<file path="src/rtl/sd_spi_pkg.sv">
// Shared constants, state encoding and command-byte lookup for the SPI-mode SD card host.
package sd_spi_pkg;

    localparam int unsigned IDX_W       = 16;
    localparam int unsigned CMD_LEN     = 6;
    localparam int unsigned PWRUP_BYTES = 10;
    localparam int unsigned R7_BYTES    = 4;
    localparam int unsigned BLK_BYTES   = 512;
    localparam int unsigned CRC_BYTES   = 2;

    localparam logic [7:0] CMD0_B   = 8'h40;
    localparam logic [7:0] CMD8_B   = 8'h48;
    localparam logic [7:0] CMD55_B  = 8'h77;
    localparam logic [7:0] ACMD41_B = 8'h69;
    localparam logic [7:0] CMD17_B  = 8'h51;
    localparam logic [7:0] CRC0_B   = 8'h95;
    localparam logic [7:0] CRC8_B   = 8'h87;
    localparam logic [7:0] CRC55_B  = 8'h65;
    localparam logic [7:0] CRC41_B  = 8'h77;
    localparam logic [7:0] TOKEN_B  = 8'hFE;
    localparam logic [7:0] R1_IDLE  = 8'h01;
    localparam logic [7:0] R1_READY = 8'h00;
    localparam logic [7:0] IDLE_B   = 8'hFF;

    typedef enum logic [3:0] {
        ERR_NONE   = 4'd0,
        ERR_CMD0   = 4'd1,
        ERR_CMD8   = 4'd2,
        ERR_ACMD41 = 4'd3,
        ERR_CMD17  = 4'd4,
        ERR_TOKEN  = 4'd5,
        ERR_NCR    = 4'd6
    } err_e;

    typedef enum logic [3:0] {
        ST_PWRUP, ST_CMD0, ST_CMD8, ST_R7, ST_CMD55, ST_ACMD41, ST_GAP,
        ST_READY, ST_CMD17, ST_TOKEN, ST_DATA, ST_CRC, ST_DESEL, ST_ERR
    } state_e;

    // Byte to shift out for byte slot idx of state st; poll and data slots send FFh.
    function automatic logic [7:0] cmd_tx(input state_e st, input logic [IDX_W-1:0] idx,
                                          input logic [31:0] addr);
        logic [7:0] b;
        b = IDLE_B;
        if (idx < IDX_W'(CMD_LEN)) begin
            case (st)
                ST_CMD0:   b = (idx[2:0] == 3'd0) ? CMD0_B : (idx[2:0] == 3'd5) ? CRC0_B : 8'h00;
                ST_CMD8: begin
                    case (idx[2:0])
                        3'd0:    b = CMD8_B;
                        3'd3:    b = 8'h01;
                        3'd4:    b = 8'hAA;
                        3'd5:    b = CRC8_B;
                        default: b = 8'h00;
                    endcase
                end
                ST_CMD55:  b = (idx[2:0] == 3'd0) ? CMD55_B : (idx[2:0] == 3'd5) ? CRC55_B : 8'h00;
                ST_ACMD41: begin
                    case (idx[2:0])
                        3'd0:    b = ACMD41_B;
                        3'd1:    b = 8'h40;
                        3'd5:    b = CRC41_B;
                        default: b = 8'h00;
                    endcase
                end
                ST_CMD17: begin
                    case (idx[2:0])
                        3'd0:    b = CMD17_B;
                        3'd1:    b = addr[31:24];
                        3'd2:    b = addr[23:16];
                        3'd3:    b = addr[15:8];
                        3'd4:    b = addr[7:0];
                        default: b = IDLE_B;
                    endcase
                end
                default:   b = IDLE_B;
            endcase
        end
        return b;
    endfunction

endpackage

</file>
<file path="src/rtl/sd_spi_byte.sv">
// Mode-0 SPI byte engine: clock divider and 8-bit shifter, one byte per start pulse.
module sd_spi_byte #(
    parameter int unsigned CLK_DIV = 4
) (
    input  logic       clk,
    input  logic       rst,
    input  logic       start,
    input  logic [7:0] tx_byte,
    output logic [7:0] rx_byte,
    output logic       done,
    output logic       bus_clk,
    output logic       bus_mosi,
    input  logic       bus_miso
);
    localparam int unsigned CW = $clog2(CLK_DIV);

    logic          active;
    logic [CW-1:0] cnt;
    logic [3:0]    ph;
    logic [7:0]    sh;

    // done leads the final falling edge by one clk so a chained start lands exactly on it
    always_ff @(posedge clk or posedge rst) begin
        if (rst) begin
            active   <= 1'b0;
            cnt      <= '0;
            ph       <= '0;
            sh       <= '0;
            rx_byte  <= '0;
            done     <= 1'b0;
            bus_clk  <= 1'b0;
            bus_mosi <= 1'b1;
        end else begin
            done <= 1'b0;
            if (start) begin
                active   <= 1'b1;
                cnt      <= '0;
                ph       <= '0;
                sh       <= tx_byte;
                bus_clk  <= 1'b0;
                bus_mosi <= tx_byte[7];
            end else if (active) begin
                if (ph == 4'd15 && cnt == CW'(CLK_DIV - 2)) begin
                    done <= 1'b1;
                end
                if (cnt == CW'(CLK_DIV - 1)) begin
                    cnt <= '0;
                    ph  <= ph + 4'd1;
                    if (!ph[0]) begin
                        bus_clk <= 1'b1;
                        rx_byte <= {rx_byte[6:0], bus_miso};
                    end else begin
                        bus_clk <= 1'b0;
                        if (ph == 4'd15) begin
                            active   <= 1'b0;
                            bus_mosi <= 1'b1;
                        end else begin
                            sh       <= {sh[6:0], 1'b0};
                            bus_mosi <= sh[6];
                        end
                    end
                end else begin
                    cnt <= cnt + CW'(1);
                end
            end
        end
    end

endmodule

</file>
<file path="src/rtl/sd_spi_host.sv">
// SPI-mode SD card host: power-up, CMD0/CMD8/ACMD41 init, then CMD17 block reads streamed as bytes.
module sd_spi_host
    import sd_spi_pkg::*;
#(
    parameter int unsigned CLK_DIV    = 4,
    parameter int unsigned NCR_MAX    = 8,
    parameter int unsigned ACMD41_MAX = 1000,
    parameter int unsigned TOKEN_MAX  = 2048
) (
    input  logic        clk,
    input  logic        rst,
    input  logic        rd_req,
    input  logic [31:0] rd_addr,
    output logic        ready,
    output logic        busy,
    output logic [7:0]  dout,
    output logic        dout_valid,
    output logic        blk_done,
    output logic        err,
    output logic [3:0]  err_code,
    output logic        bus_clk,
    output logic        bus_cs,
    output logic        bus_mosi,
    input  logic        bus_miso
);
    state_e           state, state_n;
    logic [IDX_W-1:0] idx, idx_n, att, att_n;
    logic [31:0]      addr_q;
    logic             boot, start, done, polled, got, ncr_last;
    logic             cs_n, ready_n, busy_n, dv_n, blk_n;
    logic [7:0]       tx, rx;
    err_e             code_n;

    sd_spi_byte #(.CLK_DIV(CLK_DIV)) u_byte (
        .clk(clk), .rst(rst), .start(start), .tx_byte(tx), .rx_byte(rx), .done(done),
        .bus_clk(bus_clk), .bus_mosi(bus_mosi), .bus_miso(bus_miso)
    );

    always_ff @(posedge clk or posedge rst) begin
        if (rst) state <= ST_PWRUP;
        else     state <= state_n;
    end

    // All byte-level decisions are made on done, when the just-finished byte is in rx
    always_comb begin
        state_n  = state;
        idx_n    = idx;
        att_n    = att;
        code_n   = ERR_NONE;
        polled   = idx >= IDX_W'(CMD_LEN);
        got      = rx != IDLE_B;
        ncr_last = idx == IDX_W'(CMD_LEN + NCR_MAX - 1);
        case (state)
            ST_PWRUP: if (done) begin
                if (idx == IDX_W'(PWRUP_BYTES - 1)) begin
                    state_n = ST_CMD0;
                    idx_n   = '0;
                end else idx_n = idx + IDX_W'(1);
            end
            ST_CMD0, ST_CMD8, ST_CMD55, ST_ACMD41, ST_CMD17: if (done) begin
                if (!polled) begin
                    idx_n = idx + IDX_W'(1);
                end else if (!got) begin
                    if (ncr_last) begin
                        state_n = ST_ERR;
                        code_n  = ERR_NCR;
                    end else idx_n = idx + IDX_W'(1);
                end else begin
                    idx_n = '0;
                    if (state == ST_CMD0) begin
                        state_n = (rx == R1_IDLE) ? ST_CMD8 : ST_ERR;
                        code_n  = ERR_CMD0;
                    end else if (state == ST_CMD8) begin
                        state_n = (rx == R1_IDLE) ? ST_R7 : ST_ERR;
                        code_n  = ERR_CMD8;
                    end else if (state == ST_CMD55) begin
                        state_n = ST_ACMD41;
                    end else if (state == ST_ACMD41) begin
                        att_n  = att + IDX_W'(1);
                        code_n = ERR_ACMD41;
                        if (rx == R1_READY)                                 state_n = ST_READY;
                        else if (rx == R1_IDLE && att_n < IDX_W'(ACMD41_MAX)) state_n = ST_GAP;
                        else                                                state_n = ST_ERR;
                    end else begin
                        state_n = (rx == R1_READY) ? ST_TOKEN : ST_ERR;
                        code_n  = ERR_CMD17;
                    end
                end
            end
            ST_R7: if (done) begin
                if (idx == IDX_W'(R7_BYTES - 1)) begin
                    state_n = ST_CMD55;
                    idx_n   = '0;
                    att_n   = '0;
                end else idx_n = idx + IDX_W'(1);
            end
            ST_GAP: if (done) begin
                state_n = ST_CMD55;
                idx_n   = '0;
            end
            ST_READY: if (rd_req) begin
                state_n = ST_CMD17;
                idx_n   = '0;
            end
            ST_TOKEN: if (done) begin
                code_n = ERR_TOKEN;
                if (rx == TOKEN_B) begin
                    state_n = ST_DATA;
                    idx_n   = '0;
                end else if (got || idx == IDX_W'(TOKEN_MAX - 1)) begin
                    state_n = ST_ERR;
                end else idx_n = idx + IDX_W'(1);
            end
            ST_DATA: if (done) begin
                if (idx == IDX_W'(BLK_BYTES - 1)) begin
                    state_n = ST_CRC;
                    idx_n   = '0;
                end else idx_n = idx + IDX_W'(1);
            end
            ST_CRC: if (done) begin
                if (idx == IDX_W'(CRC_BYTES - 1)) begin
                    state_n = ST_DESEL;
                    idx_n   = '0;
                end else idx_n = idx + IDX_W'(1);
            end
            ST_DESEL: if (done) state_n = ST_READY;
            ST_ERR:   state_n = ST_ERR;
            default:  state_n = ST_ERR;
        endcase
    end

    // Output decode from the next state so registered outputs line up with the new byte
    always_comb begin
        start   = boot || ((done || state == ST_READY) && state_n != ST_READY && state_n != ST_ERR);
        tx      = cmd_tx(state_n, idx_n, addr_q);
        cs_n    = 1'b0;
        case (state_n)
            ST_PWRUP, ST_READY, ST_DESEL, ST_ERR: cs_n = 1'b1;
            default:                              cs_n = 1'b0;
        endcase
        ready_n = state_n == ST_READY;
        busy_n  = state_n != ST_READY && state_n != ST_ERR;
        dv_n    = state == ST_DATA && done;
        blk_n   = state == ST_DESEL && done;
    end

    always_ff @(posedge clk or posedge rst) begin
        if (rst) begin
            idx        <= '0;
            att        <= '0;
            addr_q     <= '0;
            boot       <= 1'b1;
            bus_cs     <= 1'b1;
            ready      <= 1'b0;
            busy       <= 1'b0;
            dout       <= '0;
            dout_valid <= 1'b0;
            blk_done   <= 1'b0;
            err        <= 1'b0;
            err_code   <= '0;
        end else begin
            idx        <= idx_n;
            att        <= att_n;
            boot       <= 1'b0;
            bus_cs     <= cs_n;
            ready      <= ready_n;
            busy       <= busy_n;
            dout_valid <= dv_n;
            blk_done   <= blk_n;
            if (state == ST_READY && rd_req) addr_q <= rd_addr;
            if (dv_n) dout <= rx;
            if (state_n == ST_ERR && state != ST_ERR) begin
                err      <= 1'b1;
                err_code <= code_n;
            end
        end
    end

endmodule

</file>
<file path="config.mk">
export PLATFORM = asap7
export DESIGN_NAME = sd_spi_host
export DESIGN_NICKNAME = d
export VERILOG_FILES = /design/src/rtl/sd_spi_pkg.sv /design/src/rtl/sd_spi_byte.sv /design/src/rtl/sd_spi_host.sv
export SDC_FILE = /design/constraint.sdc
export NUM_CORES = 1
export LEC_CHECK = 0
export ABC_CLOCK_PERIOD_IN_PS = 840
export BUFFER_PORTS_ARGS = -buffer_cell BUFx4_ASAP7_75t_R
export CAP_MARGIN = 20
export CORE_MARGIN = 2
export CORE_UTILIZATION = 35
export CORNER = WC
export DETAILED_ROUTE_END_ITERATION = 8
export PLACE_DENSITY_LB_ADDON = 0.05
export SETUP_SLACK_MARGIN = 50.0
export SYNTH_ARGS = -nofsm -noshare
export SYNTH_HDL_FRONTEND = slang
export SYNTH_SLANG_ARGS = --single-unit
</file>
<file path="constraint.sdc">
# times in ps, capacitances in fF
create_clock -name clk -period 840 [get_ports clk]
set_clock_uncertainty 10 [all_clocks]
set_input_delay 42 -clock clk [delete_from_list [all_inputs] [get_ports clk]]
set_output_delay 42 -clock clk [all_outputs]
set_load 1 [all_outputs]
</file>
<file path="asap7_excerpts/config.mk">
# Some lines of asap7/config.mk
# The design's config.mk overrides what is set with ?=.
export DONT_USE_CELLS          = *x1p*_ASAP7* *xp*_ASAP7*
export DONT_USE_CELLS          += SDF* ICG*
export MIN_ROUTING_LAYER       ?= M2
export MIN_CLK_ROUTING_LAYER   ?= M4
export MAX_ROUTING_LAYER       ?= M7
</file>
<file path="asap7_excerpts/tech.lef">
# Some lines of asap7/lef/asap7_tech_1x_201209.lef
LAYER M2
  TYPE ROUTING ;
  DIRECTION HORIZONTAL ;
  WIDTH 0.018 ;
  PITCH 0.045 0.036 ;
END M2
LAYER M3
  TYPE ROUTING ;
  DIRECTION VERTICAL ;
  PITCH 0.036 ;
  WIDTH 0.018 ;
END M3
LAYER M4
  TYPE ROUTING ;
  DIRECTION HORIZONTAL ;
  PITCH 0.048 ;
  WIDTH 0.024 ;
END M4
LAYER M5
  TYPE ROUTING ;
  DIRECTION VERTICAL ;
  PITCH 0.048 ;
  WIDTH 0.024 ;
END M5
LAYER M6
  TYPE ROUTING ;
  DIRECTION HORIZONTAL ;
  PITCH 0.064 ;
  WIDTH 0.032 ;
END M6
LAYER M7
  TYPE ROUTING ;
  DIRECTION VERTICAL ;
  PITCH 0.064 ;
  WIDTH 0.032 ;
  TYPE ROUTING ;
  DIRECTION VERTICAL ;
END M7
# Some lines of asap7/lef/asap7sc7p5t_28_R_1x_220121a.lef
SITE asap7sc7p5t
  CLASS CORE ;
  SIZE 0.054 BY 0.270 ;
END asap7sc7p5t
</file>
<file path="asap7_excerpts/setRC.tcl">
# Some lines of asap7/setRC.tcl
# kohm/um and fF/um, for estimates until the routed wires are extracted.
set_layer_rc -layer M2 -resistance 4.62311E-02 -capacitance 1.84542E-01
set_layer_rc -layer M3 -resistance 3.63251E-02 -capacitance 1.53955E-01
set_layer_rc -layer M4 -resistance 2.03083E-02 -capacitance 1.89434E-01
set_layer_rc -layer M5 -resistance 1.93005E-02 -capacitance 1.71593E-01
set_layer_rc -layer M6 -resistance 1.18619E-02 -capacitance 1.76146E-01
set_layer_rc -layer M7 -resistance 1.25311E-02 -capacitance 1.47030E-01
set_wire_rc -signal -resistance 3.23151E-02 -capacitance 1.73323E-01
set_wire_rc -clock -resistance 5.13971E-02 -capacitance 1.44549E-01
</file>
<file path="asap7_excerpts/cells.lib">
/* Parts of the Liberty data used for synthesis and timing (excerpt, values as in the source). It
   holds, for a selection of cell families, the type with the most instances after synthesis of the
   first run. It also covers part of the worst setup path after synthesis of the first run. Delay
   tables are given for some arcs of that path. Further tables are examples, with their first few
   index points only. All files have the units and conditions of the first. Other cells, attributes
   and tables are omitted. */
/* asap7/lib/NLDM/asap7sc7p5t_INVBUF_RVT_SS_nldm_220122.lib.gz */
library (asap7sc7p5t_INVBUF_RVT_SS_nldm_211120) {
  delay_model : table_lookup;
  capacitive_load_unit (1,ff);
  leakage_power_unit : "1pW";
  time_unit : "1ps";
  voltage_unit : "1V";
  nom_temperature : 100;
  nom_voltage : 0.63;
  operating_conditions (PVT_0P63V_100C) {
    process : 1;
    temperature : 100;
    voltage : 0.63;
  }
  lu_table_template (delay_template_7x7_x1) {
    variable_1 : input_net_transition;
    variable_2 : total_output_net_capacitance;
  }
  cell (BUFx6f_ASAP7_75t_R) {
    area : 0.1458;
    pin (Y) {
      direction : output;
      function : "A";
      timing () {
        related_pin : "A";
        timing_sense : positive_unate;
        timing_type : combinational;
        cell_fall (delay_template_7x7_x1) {
          index_1 ("5, 10, 20, 40, 80, 160, 320");
          index_2 ("2.88, 5.76, 11.52, 23.04, 46.08, 92.16, 184.32");
          values ( \
            "23.4347, 26.8166, 32.4494, 42.4492, 61.4884, 99.0754, 174.014", \
            "25.3251, 28.6431, 34.2268, 44.2316, 63.2571, 100.827, 175.808", \
            "28.8082, 32.1925, 37.8381, 47.8333, 66.8814, 104.484, 179.415", \
            "35.6888, 39.0962, 44.7122, 54.6717, 73.7153, 111.175, 186.126", \
            "45.8207, 49.4843, 55.4354, 65.6246, 84.6795, 122.125, 197.015", \
            "59.1864, 63.2342, 69.599, 80.1976, 99.4632, 136.81, 211.456", \
            "76.2117, 80.7925, 87.8708, 99.0524, 118.571, 156.154, 230.7" \
          );
        }
      }
    }
    pin (A) {
      direction : input;
      capacitance : 1.11924;
    }
  }
  cell (INVx1_ASAP7_75t_R) {
    area : 0.04374;
    leakage_power () {
      value : 707.158;
    }
    pin (Y) {
      direction : output;
      function : "!A";
    }
    pin (A) {
      direction : input;
      capacitance : 0.578766;
    }
  }
}
/* asap7/lib/NLDM/asap7sc7p5t_OA_RVT_SS_nldm_211120.lib.gz */
library (asap7sc7p5t_OA_RVT_SS_nldm_211120) {
  power_lut_template (power_template_7x7_x1) {
    variable_1 : input_transition_time;
    variable_2 : total_output_net_capacitance;
  }
  cell (OA21x2_ASAP7_75t_R) {
    area : 0.10206;
    leakage_power () {
      value : 2495.68;
    }
    pin (Y) {
      direction : output;
      function : "(A1 * B) + (A2 * B)";
      internal_power () {
        related_pin : "B";
        when : "(!A1 * A2)";
        rise_power (power_template_7x7_x1) {
          index_1 ("5, 10");
          index_2 ("1.44, 2.88, 5.76");
          values ( \
            "0.137654, 0.143701, 0.149335", \
            "0.135728, 0.141562, 0.147293" \
          );
        }
      }
    }
    pin (A1) {
      direction : input;
      capacitance : 0.513005;
    }
    pin (A2) {
      direction : input;
      capacitance : 0.542924;
    }
    pin (B) {
      direction : input;
      capacitance : 0.531608;
    }
  }
}
/* asap7/lib/NLDM/asap7sc7p5t_SEQ_RVT_SS_nldm_220123.lib */
library (asap7sc7p5t_SEQ_RVT_SS_nldm_220123) {
  power_lut_template (passive_power_template_7x1) {
    variable_1 : input_transition_time;
  }
  cell (DFFASRHQNx1_ASAP7_75t_R) {
    area : 0.37908;
    leakage_power () {
      value : 4004.39;
    }
    pin (QN) {
      direction : output;
      function : "IQN";
    }
    pin (CLK) {
      direction : input;
      capacitance : 0.433982;
      internal_power () {
        when : "(!D * !RESETN * !SETN * !QN)";
        rise_power (passive_power_template_7x1) {
          index_1 ("5, 10, 20");
          values ( \
            "0.212268, 0.210696, 0.208206" \
          );
        }
      }
    }
    pin (D) {
      direction : input;
      capacitance : 0.527811;
    }
    pin (RESETN) {
      direction : input;
      capacitance : 0.704025;
    }
    pin (SETN) {
      direction : input;
      capacitance : 1.02641;
    }
    ff (IQN,IQNN) {
      clear : "!SETN";
      clocked_on : "CLK";
      next_state : "!D";
      preset : "!RESETN";
    }
  }
}
/* asap7/lib/NLDM/asap7sc7p5t_SIMPLE_RVT_SS_nldm_211120.lib.gz */
library (asap7sc7p5t_SIMPLE_RVT_SS_nldm_211120) {
  lu_table_template (delay_template_7x7_x1) {
    variable_1 : input_net_transition;
    variable_2 : total_output_net_capacitance;
  }
  cell (NAND2x1_ASAP7_75t_R) {
    area : 0.08748;
    leakage_power () {
      value : 1019.9;
    }
    pin (Y) {
      direction : output;
      function : "(!A) + (!B)";
    }
    pin (A) {
      direction : input;
      capacitance : 0.924899;
    }
    pin (B) {
      direction : input;
      capacitance : 0.924444;
    }
  }
  cell (OR4x1_ASAP7_75t_R) {
    area : 0.10206;
    pin (Y) {
      direction : output;
      function : "(A) + (B) + (C) + (D)";
      timing () {
        related_pin : "C";
        timing_sense : positive_unate;
        timing_type : combinational;
        cell_fall (delay_template_7x7_x1) {
          index_1 ("5, 10, 20, 40, 80, 160, 320");
          index_2 ("0.72, 1.44, 2.88, 5.76, 11.52, 23.04, 46.08");
          values ( \
            "55.8305, 62.1563, 72.2673, 88.9718, 118.536, 174.891, 286.385", \
            "56.8317, 63.1459, 73.2411, 89.9646, 119.531, 175.885, 287.384", \
            "58.7006, 65.0076, 75.1061, 91.827, 121.428, 177.756, 289.253", \
            "62.1578, 68.4598, 78.5703, 95.2756, 124.853, 181.19, 292.716", \
            "68.5641, 74.97, 85.1382, 101.969, 131.607, 187.915, 299.43", \
            "77.4539, 84.1589, 94.863, 112.248, 142.525, 199.155, 310.546", \
            "92.0786, 99.2649, 110.555, 128.498, 159.276, 216.44, 328.729" \
          );
        }
      }
    }
    pin (A) {
      direction : input;
      capacitance : 0.553988;
    }
    pin (B) {
      direction : input;
      capacitance : 0.50988;
    }
    pin (C) {
      direction : input;
      capacitance : 0.505853;
    }
    pin (D) {
      direction : input;
      capacitance : 0.524946;
    }
  }
}
</file>
==> The excerpt's cells in the synthesized netlist of the first run <==
{ "synth_cells_by_type": {"columns": ["lib_cell", "count", "area_um2"], "rows": [
  ["DFFASRHQNx1", 110, 41.699],
  ["OA21x2", 94, 9.594],
  ["NAND2x1", 87, 7.611],
  ["INVx1", 67, 2.931],
  ["OR4x1", 30, 3.062],
  ["BUFx6f", 10, 1.458],
  ["other types (41)", 486, 51.190],
  ["total", 884, 117.544]
]} }

==> Slew, load and delay along the worst setup path after synthesis of the first run <==
OpenSTA, ideal clock, no wires.
{ "synth_path_start": {"path_type": "flip-flop to flip-flop", "launch_clk_at_ps": 0.0} }
{ "synth_arcs": {"columns": ["lib_cell", "pins", "edge_in_out", "input_transition_ps", "load_fF", "cell_delay_ps", "out_arrival_ps"], "rows": [
  ["DFFASRHQNx1", "CLK -> QN", "rise -> fall", 0.0, 4.77, 115.6, 115.6],
  ["AND5x2", "E -> Y", "fall -> fall", 77.8, 2.44, 71.1, 186.7],
  ["AND4x2", "B -> Y", "fall -> fall", 22.2, 1.12, 30.7, 217.3],
  ["BUFx6f", "A -> Y", "fall -> fall", 12.6, 5.19, 28.9, 246.2],
  ["OA221x2", "B2 -> Y", "fall -> fall", 16.1, 6.73, 69.9, 316.1],
  ["OR4x1", "C -> Y", "fall -> fall", 47.2, 0.37, 60.2, 376.4],
  ["OA211x2", "C -> Y", "fall -> fall", 19.4, 1.12, 58.6, 435.0],
  ["BUFx6f", "A -> Y", "fall -> fall", 22.9, 3.94, 31.0, 466.0],
  ["OA31x2", "B1 -> Y", "fall -> fall", 14.1, 2.56, 48.4, 514.5],
  ["OA211x2", "C -> Y", "fall -> fall", 26.1, 1.12, 61.1, 575.6],
  ["BUFx6f", "A -> Y", "fall -> fall", 22.9, 4.01, 31.1, 606.7],
  ["AND3x2", "A -> Y", "fall -> fall", 14.2, 2.49, 30.7, 637.4],
  ["AND2x4", "B -> Y", "fall -> fall", 18.8, 0.47, 28.1, 665.5],
  ["OR5x1", "E -> Y", "fall -> fall", 9.3, 0.48, 69.3, 734.8],
  ["OA211x2", "A2 -> Y", "fall -> fall", 23.5, 1.12, 52.1, 786.9],
  ["BUFx6f", "A -> Y", "fall -> fall", 22.9, 0.52, 27.0, 813.9]
]} }
{ "synth_path_end": {"arrival_time_ps": 813.9, "required_ps": 819.4, "setup_slack_ps": 5.5} }

==> metrics.yaml, run 1 <==
status: "completed"
clk_latency_ps: 107
synthAdderAreaFrac: 0
power.share.sequential: 0.419
holdPathEnd: "addr_q[13]"
p_leak_nw: 1804
place.detailed.hpwl_um: 2266
wl_um: 3020
grt_use_m2: 0.1646
grt-busiest-layer: "M2"
clock_path_buffers: 2
nets: 1207
min-delay-path-class: "input port to flop"
m4_usage: 0.01876
path_max_fanout: 7
yosysWarnings: 1
p_per_area_nw_per_um2: 1792
ys_types: 47
dr.first_iter.drc_count: 254
layout-drive-gt1-share: 0.4090
start_util: 0.3560
dieArea_sq_um: 498.4
crit_arrival_ps: 871
holdWs_ps: 13.59
port_buffers: 54
pin_count: 56
cts_tree: "built"
fillers: 1807
gp_congestion: 0.5973
synth_comb_area_leader: "simple AND/OR/NAND/NOR gates"
fmax_mhz: 1287
slew-limit-headroom: 0.2890
worst_slew_pin_slew_ps: 227.5
synthCells: 884
critPathRequiredTime_ps: 934
maxCapViolations: 0
die-height_um: 22.33
end_kind: "flop"
ant_nets: 0
yosysTopAreaCellShare: 0.3548
swShare: 0.3618
avgRoutedWirePerCell_um: 2.305
grt_max_degree: 65
synth_seq_cells: 110
core_area_sq_um: 330.2
clockPowerShare: 0.277
cts_max_level: 3
cp-start-kind: "flop"
preCtsSetupSlack_ps: 8.450
layout_worst_path_cycle_share: 0.9254
avgViaCountPerCell: 7.334
comb_power_share: 0.304
period_needed_ps: 777.3
cts.clk_slew.worst_paths_ps: 51
cp_num_buf_inv: 1
cpPeakStageDelay_ps: 104
synth-compound-area-share: 0.2719
crit_type: "flop to flop"
critical_path.top_delay_family: "simple AND/OR/NAND/NOR gates"
m3_usage: 0.1462
overflow: 0
async_flop_share: 1.000
avgSynthCellArea_sq_um: 0.1330
finalHoldViolCount: 0
yosys.area.top_type: "DFFASRHQNx1"
synth_area_sq_um: 117.5
synth_seq_area_share: 0.3548
vdd.ir_drop.worst_v: 0.0008344
reg2reg_from: "att[0]"
grt_pass1_wl_um: 4597
die-width_um: 22.33
switchingPower_mw: 0.09275
fin_area_sq_um: 143.1
area_growth_pct: 21.71
holdPathStages: 4
hold_path.startpoint: "rd_addr[13]"
synth-simple-area-share: 0.2813
setup_viol: 0
rrSetupSlack_ps: 63
fin_ws_ps: 62.70
finalMaxSlewViolations: 0
first_global_vias: 8491
rsz0062_at_grt: "no"
diodes: 0
numCtsBuffers: 9
rows: 67
rr_worst_depth: 12
cts_sinks: 110
grt_usage: 0.07149
crit_top_cell: "OR3x1"
num_vias: 9608
path_cells: "OR4x1 -> OR4x2 -> OR3x1 -> AOI221x1 -> AND4x2 -> OA21x2 -> INVx4 -> AND3x2 -> OR3x1 -> AND2x4 -> OR5x1 -> OA211x2"
ctsRootBufferMaster: "BUFx4"
first_pass_iters: 4
p_int_mw: 0.1618
synth_area_leaders: "DFFASRHQNx1 35%, OA21x2 8.2%, NAND2x1 6.5%, OR3x1 3.6%, AO21x1 3.6%"
synth-xor-area-share: 0.02047
slowest_stage: "DFFASRHQNx1"
post_dp_cell_area_sq_um: 131.9
synth_top_flop_cell: "DFFASRHQNx1"
drc: 0
regToRegEndpoint: "u_byte.sh[2]"
[cell usage after synthesis, types with 2 or more instances]
master,n
OR3x1,49
AND3x2,2
OAI21x1,22
OA211x2,25
AOI221x1,4
BUFx4f,2
DFFASRHQNx1,110
AO22x1,2
INVx1,67
AO32x1,18
OA22x2,8
XOR2x2,6
BUFx6f,10
NOR2x1,31
OR4x1,30
BUFx3,6
AND3x1,36
AOI211x1,12
OR2x2,25
OA21x2,94
AND2x4,2
AOI21x1,25
INVx3,2
NOR3x1,7
BUFx2,39
OAI22x1,3
OR5x1,6
AO21x1,48
OA31x2,2
AND5x1,5
AND4x2,4
AND4x1,23
AO221x1,6
AOI22x1,3
XNOR2x2,9
AND2x2,39
NAND2x1,87
NAND3x1,4
OA33x2,3
[stage by stage]
stage / cells / setup TNS [ps] / util / total power [mW]
2_1_floorplan: 994 / 0 / - / 0.1632
3_5_place_dp: 1192 / 0 / 0.3996 / 0.1831
4_1_cts: 1289 / 0 / 0.4271 / 0.2590
6_report: 1310 / 0 / 0.4333 / 0.2564
3_3_place_gp: 1192 / -3.530 / 0.3996 / 0.1837
5_1_grt: 1310 / 0 / 0.4333 / 0.2672
[worst reg2reg max path, stage by stage (launching register included)]
cell and delay [ps]:
DFFASRHQNx1 104, OR4x1 76, OR4x2 94, OR3x1 59, AOI221x1 33, AND4x2 67, OA21x2 54, INVx4 21
AND3x2 40, OR3x1 60, AND2x4 45, OR5x1 63, OA211x2 51
[how the worst max path moves through the flow]
stage	depth (start not counted)	slack [ps]	end	startpoint
after floorplan	15	20	u_byte.sh[2]	idx[11]
after global placement	11	-4	u_byte.sh[3]	state[3]
after detailed placement	12	8	u_byte.sh[3]	idx[8]
after CTS	12	50	u_byte.sh[2]	att[12]
after global routing	13	50	u_byte.sh[0]	idx[1]
final	12	63	u_byte.sh[2]	att[0]
[power groups by stage]
stage	registers, mW	clock network (mW)	logic, mW
floorplan	0.114	0	0.0489
detailed placement	0.111	0	0.0724
global placement	0.111	0	0.0730
finish	0.107	0.0709	0.0780
CTS	0.108	0.0734	0.0781
global route	0.108	0.0770	0.0822
[routing by layer]
layer	part of all wire	wire, um
M7	0	0
M6	0	0
M5	0.024	71
M4	0.063	191
M3	0.50	1507
M2	0.41	1249
[cell usage in the layout, fill, tap and decap left out, drive strengths merged, types with 12 or more instances in the layout]
cell type  netlist  layout
NAND2           87      87
TIEHI            1     110
OR3             49      49
OA211           25      25
OAI21           22      22
OR2             25      25
OA21            94      94
AND3            38      38
AND4            27      27
AOI211          12      12
AO21            48      48
NOR2            31      31
AO32            18      18
AND2            41      41
AOI21           25      25
BUF             58     235
INV             70      72
OR4             30      30
DFFASRHQN      110     110
[flip-flops by register name, summed over array words and instances, names as in the netlist, 2 cells and up]
name	flops
att	16
err_code	3
u_byte.ph	4
u_byte.rx_byte	8
u_byte.sh	7
state	4
dout	8
idx	16
addr_q	32
u_byte.cnt	2
[timing repair]
item | in CTS | in global routing
setup buffers | 14 | 21
pin swaps | 4 | 14
endpoints found under the setup margin | 16 | 16
resized for setup | 15 | 16
gates cloned | 0 | 0
endpoints found under the hold margin | 85 | 0
hold buffers | 67 | 0
[layout make-up]
class,count,area [sq um],share of cell area
clock buffer,11,1.327,0.009274
clock inverter,5,1.137,0.007949
inverter,70,3.237,0.02263
multi-input combinational,644,68.41,0.4782
sequential,110,41.70,0.2915
tap,134,3.907,0.02731
tie,112,4.899,0.03424
timing repair buffer,224,18.44,0.1289
[cell families (layout without fill, tap and decap cells)]
group           Yosys count  in the layout
simple gates            351            351
other cells               2            112
buf+inv                 128            310
xor+xnor                 15             15
flops                   110            110
compound gates          278            278
No activity file was read; power rests on OpenSTA's default activity.
==> inputs of run 2 (changes only) <==
--- a/config.mk
+++ b/config.mk
@@ -12,7 +12,7 @@
 export CORE_UTILIZATION = 35
 export CORNER = WC
 export DETAILED_ROUTE_END_ITERATION = 8
-export PLACE_DENSITY_LB_ADDON = 0.05
+export PLACE_DENSITY = 0.66
 export SETUP_SLACK_MARGIN = 50.0
 export SYNTH_ARGS = -nofsm -noshare
 export SYNTH_HDL_FRONTEND = slang
==> run 2 against run 1 <==
- critical path type unchanged
- register-to-register slack got worse by 5 ps
- total power is 0.81% lower
- critical path depth up 2
- critical endpoint is now u_byte.sh[5]
- non-clock buffer count decreased by 15
==> metrics.yaml, run 2 (synthesis results as in run 1) <==
port_buffers: 54
ctsRootBufferMaster: "BUFx4"
fmax_mhz: 1279
m4_length_um: 260
p_leak_nw: 1769
num_vias: 9496
die-height_um: 22.33
crit_type: "flop to flop"
comb_power_share: 0.312
core_area_sq_um: 330.2
tns_ps: 0
clockPowerShare: 0.264
dr.first_iter.drc_count: 292
grt_use_m2: 0.1514
dpl.cell_count: 1181
maxCapViolations: 0
p_per_area_nw_per_um2: 1803
layout_common_cells: "137 x BUFx2, 110 x DFFASRHQNx1, 110 x TIEHIx1"
clock_path_buffers: 2
gp_congestion: 0.6116
status: "completed"
grt-busiest-layer: "M2"
area_growth_pct: 20.01
start_util: 0.3560
nets: 1193
first_pass_iters: 4
layout_worst_path_cycle_share: 0.9309
m3_usage: 0.1398
dieArea_sq_um: 498.4
worst_slew_pin_slew_ps: 229.1
slew-limit-headroom: 0.2842
clk_latency_ps: 105
place.detailed.hpwl_um: 2127
layout_commonest_cell: "BUFx2"
end_kind: "flop"
rsz0062_at_grt: "yes"
top_regs: "addr_q: 32 flops, att: 16 flops, idx: 16 flops"
finalHoldViolCount: 0
grt_pass1_wl_um: 4401
path_max_fanout: 6
vdd.ir_drop.worst_v: 0.0008505
finalMaxSlewViolations: 0
drc: 0
diodes: 0
cts_max_level: 3
cts_sinks: 110
largest_reg_flops: 32
cp-start-kind: "flop"
design_power_total_mw: 0.2543
rows: 67
ant_nets: 0
layout.cells.non_filler: 1296
swShare: 0.3530
top_register: "addr_q"
layout-drive-gt1-share: 0.3993
switchingPower_mw: 0.08975
route.m3.wl_um: 1427
avgRoutedWirePerCell_um: 2.169
cts.clk_slew.worst_paths_ps: 47
die-width_um: 22.33
grt_usage: 0.06693
min-delay-path-class: "input port to async pin"
wl_m2_um: 1059
avgViaCountPerCell: 7.327
setup_viol: 0
power.share.sequential: 0.423
cts_tree: "built"
p_int_mw: 0.1627
wl_um: 2811
rrSetupSlack_ps: 58
numCtsBuffers: 9
first_global_vias: 8481
overflow: 0
m4_usage: 0.01815
critPathRequiredTime_ps: 906
grt_max_degree: 65
crit_arrival_ps: 848
pin_count: 56
period_needed_ps: 782.0
[run 2: path summary, 6_finish.rpt]
check                       startpoint           end  cells after the start
setup / recovery              state[3]  u_byte.sh[5]                     14
hold / removal                     rst       dout[4]                      3
setup reg to reg              state[3]  u_byte.sh[5]                     14
hold reg to reg                    err           err                      1
max in group asynchronous          rst        idx[7]                      4
min in group clk           rd_addr[26]    addr_q[26]                      4
[run 2: layout make-up]
| type | count | area (sq um) |
|---|---|---|
| clock buffer | 13 | 1.443 |
| clock inverter | 3 | 0.3208 |
| fill | 1673 | 189.1 |
| inverter | 70 | 3.222 |
| multi-input combinational | 645 | 68.09 |
| sequential | 110 | 41.70 |
| tap | 134 | 3.907 |
| tie | 112 | 4.899 |
| timing repair buffer | 209 | 17.48 |
[run 2: critical path, cell delays in order, from the launching register on]
cell and delay, ps:
DFFASRHQNx1 125, BUFx2 47, BUFx2 31, NOR2x1 32
AND2x2 48, OA211x2 59, NOR2x1 36, AO32x1 61
AND2x2 49, INVx3 24, AND3x2 59, AOI21x1 19
OR4x1 69, OA211x2 64, AOI21x1 19
[run 2: power by group through the flow]
stage | Combinational, mW | Sequential (mW) | Clock [mW]
2_1_floorplan | 0.0489 | 0.114 | 0
3_3_place_gp | 0.0702 | 0.111 | 0
3_5_place_dp | 0.0703 | 0.111 | 0
4_1_cts | 0.0781 | 0.108 | 0.0686
5_1_grt | 0.0828 | 0.108 | 0.0730
6_report | 0.0794 | 0.108 | 0.0672
[run 2: through the flow]
step | cell area, sq um | setup slack [ps] | hold slack, ps | util
2_1_floorplan | 122.5 | 20.14 | 46.85 | -
3_3_place_gp | 131.0 | 26.99 | 72.96 | 0.3968
3_5_place_dp | 131.0 | 23.14 | 72.50 | 0.3968
4_1_cts | 139.6 | 51.70 | 7.713 | 0.4229
5_1_grt | 141.1 | 43.97 | 4.436 | 0.4272
6_report | 141.1 | 58.03 | 7.975 | 0.4272
[run 2: what timing repair did]
item / in CTS / in global routing
hold buffers: 66 / 0
setup endpoints to repair: 16 / 16
setup buffers: 20 / 12
pin swaps: 6 / 3
resized for setup: 10 / 17
cloned: 1 / 0
hold endpoints to repair: 90 / 0
[run 2: layer usage]
metal	vias to the layer above	part of all wire
M7	-	0
M3	592	0.51
M4	71	0.092
M6	0	0
M5	0	0.022
M2	5221	0.38
M1	3612	-
